### config.mk
export PLATFORM = ihp-sg13g2
export DESIGN_NAME = return_stack
export DESIGN_NICKNAME = d
export VERILOG_FILES = /design/src/rtl/return_stack_pkg.sv /design/src/rtl/return_stack_mem.sv /design/src/rtl/return_stack.sv
export SDC_FILE = /design/constraint.sdc
export NUM_CORES = 1
export LEC_CHECK = 0
export BUFFER_PORTS_ARGS = -buffer_cell sg13g2_buf_2
export CAP_MARGIN = 20
export CORE_MARGIN = 20
export CORE_UTILIZATION = 40
export DETAILED_ROUTE_END_ITERATION = 10
export PLACE_DENSITY = 0.63
export SYNTH_ARGS = -nofsm -noshare
export SYNTH_HDL_FRONTEND = slang
export SYNTH_SLANG_ARGS = --single-unit
### constraint.sdc
create_clock -name clk -period 2.56 [get_ports clk]
set_clock_uncertainty 0.2 [all_clocks]
set_input_delay 0.128 -clock clk [delete_from_list [all_inputs] [get_ports clk]]
set_output_delay 0.128 -clock clk [all_outputs]
set_load 0.01 [all_outputs]
### src/rtl/return_stack_pkg.sv
// return_stack_pkg: shared address width and stack depth constants
package return_stack_pkg;
    localparam int PC_WIDTH = 10;
    localparam int STACK_DEPTH = 16;
endpackage

### src/rtl/return_stack_mem.sv
// stack_mem: DEPTH x WIDTH array, synchronous write, asynchronous read
module stack_mem #(
    parameter int WIDTH = 10,
    parameter int DEPTH = 16,
    localparam int AW = $clog2(DEPTH)
) (
    input  logic             clk,
    input  logic             we,
    input  logic [AW-1:0]    waddr,
    input  logic [WIDTH-1:0] wdata,
    input  logic [AW-1:0]    raddr,
    output logic [WIDTH-1:0] rdata
);
    logic [WIDTH-1:0] mem [DEPTH];
    always_ff @(posedge clk)
        if (we) mem[waddr] <= wdata;
    assign rdata = mem[raddr];
endmodule

### src/rtl/return_stack.sv
// return_stack: LIFO of return addresses with zero-latency top and sticky ovf/unf flags
module return_stack
    import return_stack_pkg::*;
#(
    parameter int WIDTH = PC_WIDTH,
    parameter int DEPTH = STACK_DEPTH,
    localparam int LW = $clog2(DEPTH+1),
    localparam int AW = $clog2(DEPTH)
) (
    input  logic             clk,
    input  logic             reset,
    input  logic             push,
    input  logic             pop,
    input  logic [WIDTH-1:0] din,
    output logic [WIDTH-1:0] top,
    output logic [LW-1:0]    level,
    output logic             empty,
    output logic             full,
    output logic             ovf,
    output logic             unf
);
    logic             we;
    logic [AW-1:0]    waddr;
    logic [AW-1:0]    raddr;
    logic [WIDTH-1:0] rdata;
    logic [LW-1:0]    level_nx;
    assign empty = level == '0;
    assign full  = level == LW'(DEPTH);
    assign raddr = AW'(level - 1'b1);
    // push+pop on a non-empty stack rewrites the current top in place
    assign we    = push && (pop || !full);
    assign waddr = (push && pop && !empty) ? raddr : AW'(level);
    assign top   = empty ? '0 : rdata;
    always_comb
        level_nx = (push && !pop && !full) ? level + 1'b1 :
                   (pop && !push && !empty) ? level - 1'b1 :
                   (push && pop && empty) ? LW'(1) : level;
    always_ff @(posedge clk)
        if (reset) begin
            level <= '0;
            ovf   <= 1'b0;
            unf   <= 1'b0;
        end else begin
            level <= level_nx;
            ovf   <= ovf | (push & ~pop & full);
            unf   <= unf | (pop & empty);
        end
    stack_mem #(.WIDTH(WIDTH), .DEPTH(DEPTH)) u_mem (
        .clk(clk), .we(we), .waddr(waddr), .wdata(din), .raddr(raddr), .rdata(rdata)
    );
endmodule
### Yosys cells after proc, flatten, opt, wreduce, memory -nomap -nowiden

Memory sizes are Yosys's and may differ from the RTL's.
Cells that the tools add are included.

| word-level totals | value |
|---|---|
| flip-flop bits (word level) | 7 |
| bits in latches | 0 |
| memory bits (writable) | 160 |
| ROM bits | 0 |
| memories | 1 |

Memory list:

| memory | words | width | rd ports | clocked after Yosys merged registers in | write ports | RTL line | text |
|---|---|---|---|---|---|---|---|
| u_mem.mem | 16 | 10 | 1 | 0 | 1 | return_stack_mem.sv:14 | `logic [WIDTH-1:0] mem [DEPTH];` |

| operators by class | value |
|---|---|
| $add $sub $neg | 2 |
| multiply operators | 0 |
| divide/modulo/power cells | 0 |
| $lt $le $gt $ge | 0 |
| eq/ne operators | 1 |
| shift operators | 0 |
| mux-type cells | 7 |
| bitwise logic cells | 6 |
| reduce and logical (&&, ||, !) cells | 15 |

Operator list:

| kind | count |
|---|---|
| two-way mux 5 bit | 3 |
| two-way mux 10 bit | 1 |
| logical AND 1 bit | 8 |
| adder 5 x 1 -> 5 bit, second input constant | 1 |
| == test 5 bit, second input constant | 1 |
| zero test 5 bit | 1 |
| subtractor 5 x 1 -> 5 bit, second input constant | 1 |
| zero test 1 bit | 4 |
| two-way mux 4 bit | 1 |
| AND 1 bit | 3 |
| nonzero test 3 bit | 1 |
| two-way mux 1 bit | 2 |
| OR 1 bit | 2 |
| logical OR 1 bit | 1 |
| NOT 1 bit | 1 |

### Depth between registers and ports, before layout

Gate-level depths: netlist of the first run.

| depth | value |
|---|---|
| depth after elaboration | 6 |
| mapped depth | 9 |

### Hierarchy

Synthesis of the first run repeated with hierarchy kept, for this count alone.

| second synthesis, totals | value |
|---|---|
| cell total of the unflattened synthesis | 564 |
| area total of the unflattened synthesis | 14,764.8 sq um |

By module, submodules not included:

| module | times used | cells each | area an instance (sq um) |
|---|---|---|---|
| stack_mem | 1 | 471 | 13,536.5 |
| return_stack | 1 | 93 | 1,228.3 |

### Worst setup path after synthesis of the first run

OpenSTA, ideal clock, no wires.

| path | value |
|---|---|
| path kind | register to register |
| start | reg level[1] |
| end | mem u_mem.mem[14][0] |
| data arrival time | 1,136 ps |
| path slack | 1,102 ps |
| cell stages (with the launch flop) | 8 |
| period minus slack after synthesis | 1,458 ps |
| path through | dfrbpq_1 buf_8 buf_8 buf_2 and4_1 nor2b_1 buf_2 mux2_1 |

| between the ends | value |
|---|---|
| word-level cells in the longest chain between the ends | 6 |
| elaborated cells on any way between the ends | 11 |
| classes of those cells | add/sub (1); eq/ne (1); mux (3); reduce/logical (6) |

Ends and longest elaborated chain:

| element | RTL line | text |
|---|---|---|
| start: declaration | return_stack.sv:16 | `output logic [LW-1:0] level,` |
| start signal: assignment | return_stack.sv:44 | `level <= level_nx;` |
| == test 5 bit | return_stack.sv:28 | `assign full = level == LW'(DEPTH);` |
| zero test 1 bit | return_stack.sv:31 | `assign we = push && (pop \|\| !full);` |
| logical OR 1 bit | return_stack.sv:31 |  |
| logical AND 1 bit | return_stack.sv:31 |  |
| two-way mux 1 bit | return_stack_mem.sv:16 | `if (we) mem[waddr] <= wdata;` |
| two-way mux 1 bit (not written as such) | return_stack_mem.sv:16 |  |
| end: declaration | return_stack_mem.sv:14 |  |

Several ways; a longest one is shown, not always the timed one.

### Worst setup path after layout of the first run

| path | value |
|---|---|
| start | reg level[0] |
| end | out top[6] |

| between the ends | value |
|---|---|
| word-level cells in the longest chain between the ends | 3 |
| elaborated cells on any way between the ends | 4 |
| classes of those cells | add/sub (1); mux (1); reduce/logical (1); memory (1) |

Ends and longest elaborated chain:

| element | RTL line | text |
|---|---|---|
| subtractor 5 x 1 -> 5 bit | n/a |  |
| memory read (16 x 10 bit) | n/a |  |
| two-way mux 10 bit * | return_stack.sv:33 | `assign top = empty ? '0 : rdata;` |
| end: declaration | return_stack.sv:15 | `output logic [WIDTH-1:0] top,` |

Mark *: on every way between the ends. The rest lies on a longest branch, timed or not.

==> flow_metrics.py, run 1 <==
metrics = {
    "outcome": {
        "status": "finished with violations",
        "violations": "max-fanout violations",
    },
    "placement": {
        "dpl.hpwl_um": 22500,
        "place_area_sq_um": 16700,
        "portBuffers": 32,
        "dp.cells": 928,
        "gp_congestion": 0.477,
    },
    "floorplan": {
        "die_h_um": 235,
        "taps": 0,
        "die_w_um": 235,
        "die_area_sq_um": 55100,
        "ioPinCount": 33,
        "start_util_pct": 41.3,
        "rows": 50,
        "core-area_sq_um": 36700,
    },
    "clock_network": {
        "cts_sinks": 167,
        "ctsResizeCount": 0,
        "clk_pin_slew_ps": 30,
        "insertion_delay_ps": 370,
        "numCtsBuffers": 49,
        "clockBufferDepth": 3,
        "cts-root-buf": "buf_8",
        "cts_tree": "built",
        "htreeDepth": 5,
    },
    "setup_path": {
        "crit_top_cell": "buf_1",
        "worst_r2r_path_depth": 7,
        "slowest_stage": "mux4_1",
        "end_kind": "output port",
        "path_buf_inv": 4,
        "crit_chain": "buf_1, buf_1, buf_1, mux4_1, nor2_1, a21o_1, a21oi_1, a21o_1, buf_2",
        "r2r-start": "level[1]",
        "slowest_delay_ps": 280,
        "r2r-end": "u_mem.mem[1][3]",
        "path_max_fanout": 8,
        "crit_end": "top[6]",
        "crit_arrival_ps": 1940,
        "cp-startpoint": "level[0]",
        "ff2ff_setup_slack_ps": 550,
        "cp_top_family": "buffers and inverters",
        "start_kind": "register",
        "cp.required_ps": 2230,
        "path_depth": 9,
        "criticalPathCategory": "reg2out",
    },
    "sta": {
        "slew_violations": 0,
        "finalHoldViolCount": 0,
        "setup_viol": 0,
        "max_slew_margin_pct": 80.1,
        "drv_fanout": 1,
        "period_minus_slack_ps": 2270,
        "rsz0062_at_grt": "no",
        "fmax_mhz": 441,
        "fin_tns_setup_ps": 0,
        "fin_crit_sh_pct": 88.6,
        "tightest_slew_ps": 499,
    },
    "detailed_routing": {
        "vias": 5882,
        "totalWireLength_um": 30200,
        "routedWlPerCell_um": 30.3,
        "post-route-drc-count": 0,
        "final_antenna_net_count": 0,
        "drt_iter0_drc": 288,
        "vias_per_cell": 5.90,
        "drt-pass1-iter-count": 4,
    },
    "global_routing": {
        "grt_usage_pct": 7.40,
        "grt_pass1_vias": 6320,
        "grt_remaining_overflow": 0,
        "grt_antenna_before_repair": 0,
        "grt_max_degree": 17,
        "grt_pass1_wl_um": 45500,
    },
    "final_layout": {
        "fin_cells": 997,
        "utilization_pct": 50.1,
        "final_nets": 1006,
        "diodes": 0,
        "final_area_sq_um": 18400,
        "drive_gt1_share_pct": 9.13,
        "syn_to_final_growth_pct": 21.4,
        "fillCellCount": 2031,
    },
    "synth": {
        "ys_warn_count": 1,
        "netlist_instances": 707,
        "synth_largest_area_cell": "dfrbpq_1",
        "ys_seq_area_share_pct": 53.9,
        "synth_commonest_cells": "172 x mux2_1, 167 x dfrbpq_1, 41 x buf_1",
        "syn_area_sq_um": 15200,
        "synth_top_flop_cell": "dfrbpq_1",
        "ys_top_cells_by_area": "dfrbpq_1 54%, mux2_1 21%, mux4_1 3.3%",
        "synth_top_area_share_pct": 53.9,
        "synthMostInstantiatedCell": "mux2_1",
        "synth_cell_type_count": 34,
        "syn_avg_cell_area_sq_um": 21.5,
        "ys_seq_elements": 167,
    },
    "pwr": {
        "leakage_nw": 1260,
        "power_mw": 7.51,
        "power_density_nw_per_um2": 408,
        "vdd_ir_drop_max_v": 0.0111,
    },
    "hold_path": {
        "hold_class": "in2reg",
    },
    "run": {
        "drv_cap": 0,
    },
}
## logic make-up after synthesis
logic type / count (synthesis) / share of synthesized area [%]
mux: 185 / 23.8
flops: 167 / 53.9
simple gates: 149 / 8.66
compound gates: 118 / 8.27
buf+inv: 86 / 5.16
xor+xnor: 1 / 0.0957
other cells: 1 / 0.0478
## stage by stage
step	hold slack, ps	worst slack, ps
after global routing	59.2	128
after floorplan	86.9	1100
after CTS	12.0	255
after global placement	76.4	621
after detailed placement	79.5	612
final	50.8	292
## per-layer routing
layer / vias up / GRT usage (%) / part of all wire [%] / routed length (um)
Metal3: 151 / 12.7 / 47 / 14300
Metal5: - / 0 / 0.10 / 31
Metal2: 2641 / 17.3 / 49 / 14800
Metal4: 2 / 0.120 / 3.3 / 981
Metal1: 3088 / - / - / -
## tightest hold or removal path, stage by stage
cell and delay [ps]:
buf_2 90, buf_1 110, buf_1 120, nand2_1 50, a21oi_1 80
## worst min path at each step
stage	start	endpoint	slack [ps]	cells past startpoint
finish	push	level[0]	50	5
global route	push	level[0]	60	5
CTS	push	level[0]	10	5
detailed placement	unf	unf	80	2
global placement	ovf	ovf	80	2
floorplan	unf	unf	90	2
## area by class of cell
cell class	count	area, sq um	area share [%]
clock buffer	49	1500	8.16
clock inverter	7	38.1	0.207
inverter	15	83.5	0.453
multi-input combinational	453	6200	33.7
sequential	167	8180	44.4
tie	167	1210	6.58
timing repair buffer	139	1200	6.54
## state kept, by name, indices dropped and copies added, names as in the netlist
register	count
u_mem.mem	160
level	5
ovf	1
unf	1
## where the power goes
part / switching, mW / internal [mW] / total, mW
Clock: 0.862 / 1.86 / 2.72
Sequential: 0.109 / 3.94 / 4.05
Combinational: 0.366 / 0.370 / 0.737
Total: 1.34 / 6.17 / 7.51
## cell usage in the layout (no fill, tap or decap), drive strengths merged, types with 13 or more instances in the layout
cell / Yosys / layout
nand2b: 31 / 31
a21oi: 32 / 32
mux2: 172 / 172
a221oi: 23 / 23
o21ai: 39 / 39
nor2: 33 / 33
buf: 71 / 175
dfrbpq: 167 / 167
mux4: 13 / 13
a22oi: 15 / 15
nor2b: 13 / 13
nand2: 27 / 27
inv: 15 / 22
tiehi: 1 / 167
dlygate4sd3: 0 / 13
## timing repair
action                    4_1_cts  5_1_grt
hold buffers                   13        0
hold endpoints to repair      120        0
setup buffers                   0        0
Power figures use the tool's default switching activity.
==> inputs of run 2 (changes only) <==
--- a/config.mk
+++ b/config.mk
@@ -7,6 +7,7 @@
 export LEC_CHECK = 0
 export BUFFER_PORTS_ARGS = -buffer_cell sg13g2_buf_2
 export CAP_MARGIN = 20
+export CORE_ASPECT_RATIO = 1.5
 export CORE_MARGIN = 20
 export CORE_UTILIZATION = 40
 export DETAILED_ROUTE_END_ITERATION = 10
==> run 2 against run 1 <==
- the flow still finishes with violations (max-fanout violations)
- global-route usage shrank 0.21 points
- critical path depth fell by 1
- non-clock buffer count is 6 lower
- sequential share of layout area about the same
- critical path type unchanged
==> flow_metrics.py, run 2 (synthesized netlist as in run 1, its figures left out) <==
metrics = {
    "outcome": {
        "status": "finished with violations",
        "violations": "max-fanout violations",
    },
    "sta": {
        "drv_fanout": 1,
        "finalHoldViolCount": 0,
        "setup_viol": 0,
        "period_minus_slack_ps": 2380,
        "fmax_mhz": 421,
        "slew_violations": 0,
        "fin_crit_sh_pct": 92.9,
        "rsz0062_at_grt": "no",
        "tightest_slew_ps": 402,
        "max_slew_margin_pct": 84.0,
        "fin_tns_setup_ps": 0,
    },
    "clock_network": {
        "cts-root-buf": "buf_8",
        "cts_tree": "built",
        "htreeDepth": 5,
        "hold_buffers": 14,
        "numCtsBuffers": 49,
        "clockBufferDepth": 3,
        "ctsResizeCount": 0,
        "post-cts-setup-buffers": 0,
        "cts_sinks": 167,
        "clk_pin_slew_ps": 30,
        "insertion_delay_ps": 370,
    },
    "global_routing": {
        "grt_max_degree": 17,
        "grt_usage_pct": 7.20,
        "grt_pass1_wl_um": 44800,
        "grt_antenna_before_repair": 0,
        "grt_pass1_vias": 6172,
        "grt_remaining_overflow": 0,
    },
    "setup_path": {
        "criticalPathCategory": "reg2out",
        "crit_arrival_ps": 2050,
        "slowest_stage": "buf_1",
        "cp.required_ps": 2230,
        "ff2ff_setup_slack_ps": 490,
        "crit_chain": "buf_1, inv_1, buf_1, a21oi_1, a221oi_1, nand2b_1, a21oi_1, buf_2",
        "start_kind": "register",
        "slowest_delay_ps": 300,
        "path_max_fanout": 8,
        "worst_r2r_path_depth": 7,
        "r2r-start": "level[0]",
        "r2r-end": "u_mem.mem[5][8]",
        "end_kind": "output port",
        "cp-startpoint": "level[1]",
    },
    "run": {
        "drv_cap": 0,
    },
    "detailed_routing": {
        "final_antenna_net_count": 0,
        "drt_iter0_drc": 336,
        "vias_per_cell": 6.10,
        "routedWlPerCell_um": 29.7,
        "drt-pass1-iter-count": 5,
        "vias": 6048,
        "wl_metal2_um": 15800,
        "post-route-drc-count": 0,
        "totalWireLength_um": 29400,
        "wl_metal4_um": 1300,
        "wl_metal3_um": 12300,
    },
    "hold_path": {
        "hold_class": "reg2reg",
        "holdPathEnd": "unf",
        "hp-start": "unf",
        "worst_hold_path.num_cells": 2,
    },
    "final_layout": {
        "largest_reg_flops": 160,
        "layout_common_cells": "172 x mux2_1, 167 x dfrbpq_1, 167 x tiehi, 80 x buf_1, 39 x o21ai_1",
        "regMostFlops": "u_mem.mem",
        "final_nets": 1000,
        "fillCellCount": 2066,
        "drive_gt1_share_pct": 9.59,
        "fin_cells": 991,
        "syn_to_final_growth_pct": 21.4,
        "final_common_cell": "mux2_1",
        "top_regs": "u_mem.mem: 160 flops, level: 5 flops",
        "diodes": 0,
        "final_area_sq_um": 18400,
    },
    "placement": {
        "gp_congestion": 0.476,
        "dp.cells": 921,
        "portBuffers": 32,
        "dpl.hpwl_um": 22200,
        "place_area_sq_um": 16700,
    },
    "floorplan": {
        "core-area_sq_um": 37100,
        "die_area_sq_um": 55400,
        "die_h_um": 279,
        "rows": 62,
        "taps": 0,
        "ioPinCount": 33,
        "die_w_um": 199,
        "start_util_pct": 40.9,
    },
    "pwr": {
        "leakage_nw": 1280,
        "power_density_nw_per_um2": 408,
        "vdd_ir_drop_max_v": 0.00679,
    },
}
[run 2: cell count changes in the layout (fill, tap and decap cells not counted), sizes merged]
cell	before	now
buf	175	168
dlygate4sd3	13	14
[run 2: cell type report]
cell class / count / area [sq um] / area share [%]
multi-input cells: 453 / 6200 / 33.7
clock inverters: 7 / 38.1 / 0.207
repair buffers: 133 / 1200 / 6.53
clock buffers: 49 / 1500 / 8.17
inverters: 15 / 83.5 / 0.453
flip-flops and latches: 167 / 8180 / 44.4
tie cells: 167 / 1210 / 6.58
[run 2: worst max-delay path: cells and delay by family, from the launching register on]
kind            cells  cell delay [ps]
compound gates      3              550
flops               1              250
simple gates        1              100
buf+inv             4              770
[run 2: how the worst max path moves through the flow]
stage	end	slack, ps	cells past startpoint
final	top[5]	180	8
after global routing	top[5]	10	8
after CTS	top[8]	190	9
after detailed placement	u_mem.mem[10][6]	540	6
after global placement	u_mem.mem[5][8]	590	7
after floorplan	u_mem.mem[14][0]	1100	7
[run 2: report_power, final]
group | switching (mW) | internal, mW
Combinational | 0.355 | 0.371
Sequential | 0.117 | 3.94
Clock | 0.874 | 1.86
Total | 1.35 | 6.17
[run 2: per-layer routing]
metal   global-route usage, %  share of wire (%)
Metal3                   10.7                 42
Metal5                      0              0.027
Metal2                   18.7                 54
Metal4                  0.392                4.4
[run 2: metrics by stage]
step	setup slack, ps	util (%)	total power, mW	hold WS, ps
finish	182	49.6	7.52	77.6
global route	10.0	49.6	7.75	86.8
CTS	191	49.6	7.55	81.2
detailed placement	542	44.9	4.80	73.4
global placement	586	44.9	4.80	69.9
floorplan	1100	-	4.59	86.9
==> inputs of run 3 (changes only) <==
--- a/config.mk
+++ b/config.mk
@@ -11,6 +11,7 @@
 export CORE_MARGIN = 20
 export CORE_UTILIZATION = 40
 export DETAILED_ROUTE_END_ITERATION = 10
+export HOLD_SLACK_MARGIN = 0.08
 export PLACE_DENSITY = 0.63
 export SYNTH_ARGS = -nofsm -noshare
 export SYNTH_HDL_FRONTEND = slang
==> run 3 against run 2 <==
- the run still ends with max-fanout violations unresolved
- wire length about the same
- worst setup slack better by 20 ps
- cell count grew 0.10%
- clock power is essentially flat
- die area unchanged
- fmax is 0.87% higher
- first-iteration DRC count is 14% higher
- clock-buffer cell count did not move
- worst hold slack is essentially flat
- register-to-register slack is essentially flat
- global-route usage about the same
- critical path depth is 1 higher
- highest routed layer unchanged
==> flow_metrics.py, run 3 (synthesized netlist as in run 1, its figures left out) <==
metrics = {
    "outcome": {
        "status": "finished with violations",
        "violations": "max-fanout violations",
    },
    "final_layout": {
        "diodes": 0,
        "syn_to_final_growth_pct": 21.5,
        "layout_common_cells": "172 x mux2_1, 167 x dfrbpq_1, 167 x tiehi, 80 x buf_1, 39 x o21ai_1",
        "final_common_cell": "mux2_1",
        "top_regs": "u_mem.mem: 160 flops, level: 5 flops",
        "final_nets": 1001,
        "final_area_sq_um": 18400,
        "largest_reg_flops": 160,
        "drive_gt1_share_pct": 9.58,
        "regMostFlops": "u_mem.mem",
    },
    "clock_network": {
        "cts_tree": "built",
        "numCtsBuffers": 49,
        "insertion_delay_ps": 370,
        "cts_sinks": 167,
        "htreeDepth": 5,
        "cts-root-buf": "buf_8",
        "clockBufferDepth": 3,
        "ctsResizeCount": 0,
        "clk_pin_slew_ps": 30,
    },
    "sta": {
        "fmax_mhz": 424,
        "slew_violations": 0,
        "fin_ws_ps": 203,
        "fin_tns_setup_ps": 0,
        "max_slew_margin_pct": 83.8,
        "period_minus_slack_ps": 2360,
        "drv_fanout": 1,
        "fin_crit_sh_pct": 92.1,
        "tightest_slew_ps": 406,
        "setup_viol": 0,
        "finalHoldViolCount": 0,
        "rsz0062_at_grt": "no",
    },
    "detailed_routing": {
        "wl_metal2_um": 15800,
        "final_antenna_net_count": 0,
        "drt_iter0_drc": 383,
        "totalWireLength_um": 29400,
        "wl_metal3_um": 12300,
        "post-route-drc-count": 0,
        "vias": 5989,
        "drt-pass1-iter-count": 4,
        "vias_per_cell": 6.04,
        "routedWlPerCell_um": 29.6,
        "wl_metal4_um": 1320,
    },
    "global_routing": {
        "grt_remaining_overflow": 0,
        "grt_antenna_before_repair": 0,
        "grt_pass1_vias": 6181,
        "grt_usage_pct": 7.20,
        "grt_max_degree": 17,
        "grt_pass1_wl_um": 44800,
    },
    "setup_path": {
        "path_max_fanout": 8,
        "path_buf_inv": 5,
        "slowest_delay_ps": 250,
        "crit_top_cell": "buf_2",
        "slowest_stage": "dfrbpq_1",
        "end_kind": "output port",
        "crit_chain": "buf_4, inv_1, buf_2, buf_1, a221oi_1, o21ai_1, nand3b_1, a21oi_1, buf_2",
        "start_kind": "register",
        "crit_arrival_ps": 2030,
        "cp_top_family": "buffers and inverters",
        "cp.required_ps": 2230,
        "criticalPathCategory": "reg2out",
    },
    "placement": {
        "dpl.hpwl_um": 22200,
        "place_area_sq_um": 16700,
        "dp_slack_ps": 542,
        "gp_congestion": 0.476,
        "portBuffers": 32,
    },
    "pwr": {
        "leakage_nw": 1280,
        "power_density_nw_per_um2": 408,
        "vdd_ir_drop_max_v": 0.00680,
        "power_mw": 7.52,
    },
    "run": {
        "drv_cap": 0,
    },
    "floorplan": {
        "rows": 62,
        "ioPinCount": 33,
        "start_util_pct": 40.9,
        "taps": 0,
        "die_h_um": 279,
        "core-area_sq_um": 37100,
        "die_area_sq_um": 55400,
        "die_w_um": 199,
    },
    "hold_path": {
        "hold_class": "reg2reg",
    },
}
## run 3: changes by cell type in the layout (fill, tap and decap cells not counted), sizes merged
cell	previous run	this run
dlygate4sd3	14	15
## run 3: layout make-up
class	count	area [sq um]
Fill cell	2067	18700
Sequential cell	167	8180
Multi-Input combinational cell	453	6200
Clock buffer	49	1500
Timing Repair Buffer	134	1220
Tie cell	167	1210
Inverter	15	83.5
Clock inverter	7	38.1
## run 3: per-stage QoR
step                hold slack [ps]  cells  util, %
finish                         77.6    992     49.7
global route                   86.8    992     49.7
CTS                            81.2    992     49.7
detailed placement             73.4    921     44.9
global placement               69.9    921     44.9
floorplan                      86.9    873        -
## run 3: power breakdown
group	switching [mW]	internal, mW	total (mW)
logic	0.355	0.371	0.727
clock network	0.875	1.86	2.74
registers	0.117	3.94	4.06
total	1.35	6.18	7.52
## run 3: repair_timing
action | 4_1_cts | 5_1_grt
hold buffers | 15 | 0
setup buffers | 0 | 0
endpoints found under the hold margin | 120 | 0
## run 3: path summary, 6_finish.rpt
path            start              end  slack (ps)  depth (start not counted)
min reg2reg       unf              unf          80                          2
min               unf              unf          80                          2
max          level[0]           top[0]         200                          9
max reg2reg  level[0]  u_mem.mem[5][9]         500                          7
## run 3: worst register-to-register path, stage delays in order (launching register included)
cell	delay (ps)
dfrbpq_1	270
buf_4	180
or2_1	170
o21ai_1	160
o21ai_1	200
nor2b_1	400
buf_8	200
mux2_1	170
## run 3: layer usage
metal   up-vias  track usage, %  part of all wire (%)
Metal3      166            10.7                    42
Metal1     3068               -                     -
Metal5        -               0                 0.020
Metal4        2           0.392                   4.5
Metal2     2753            18.6                    54
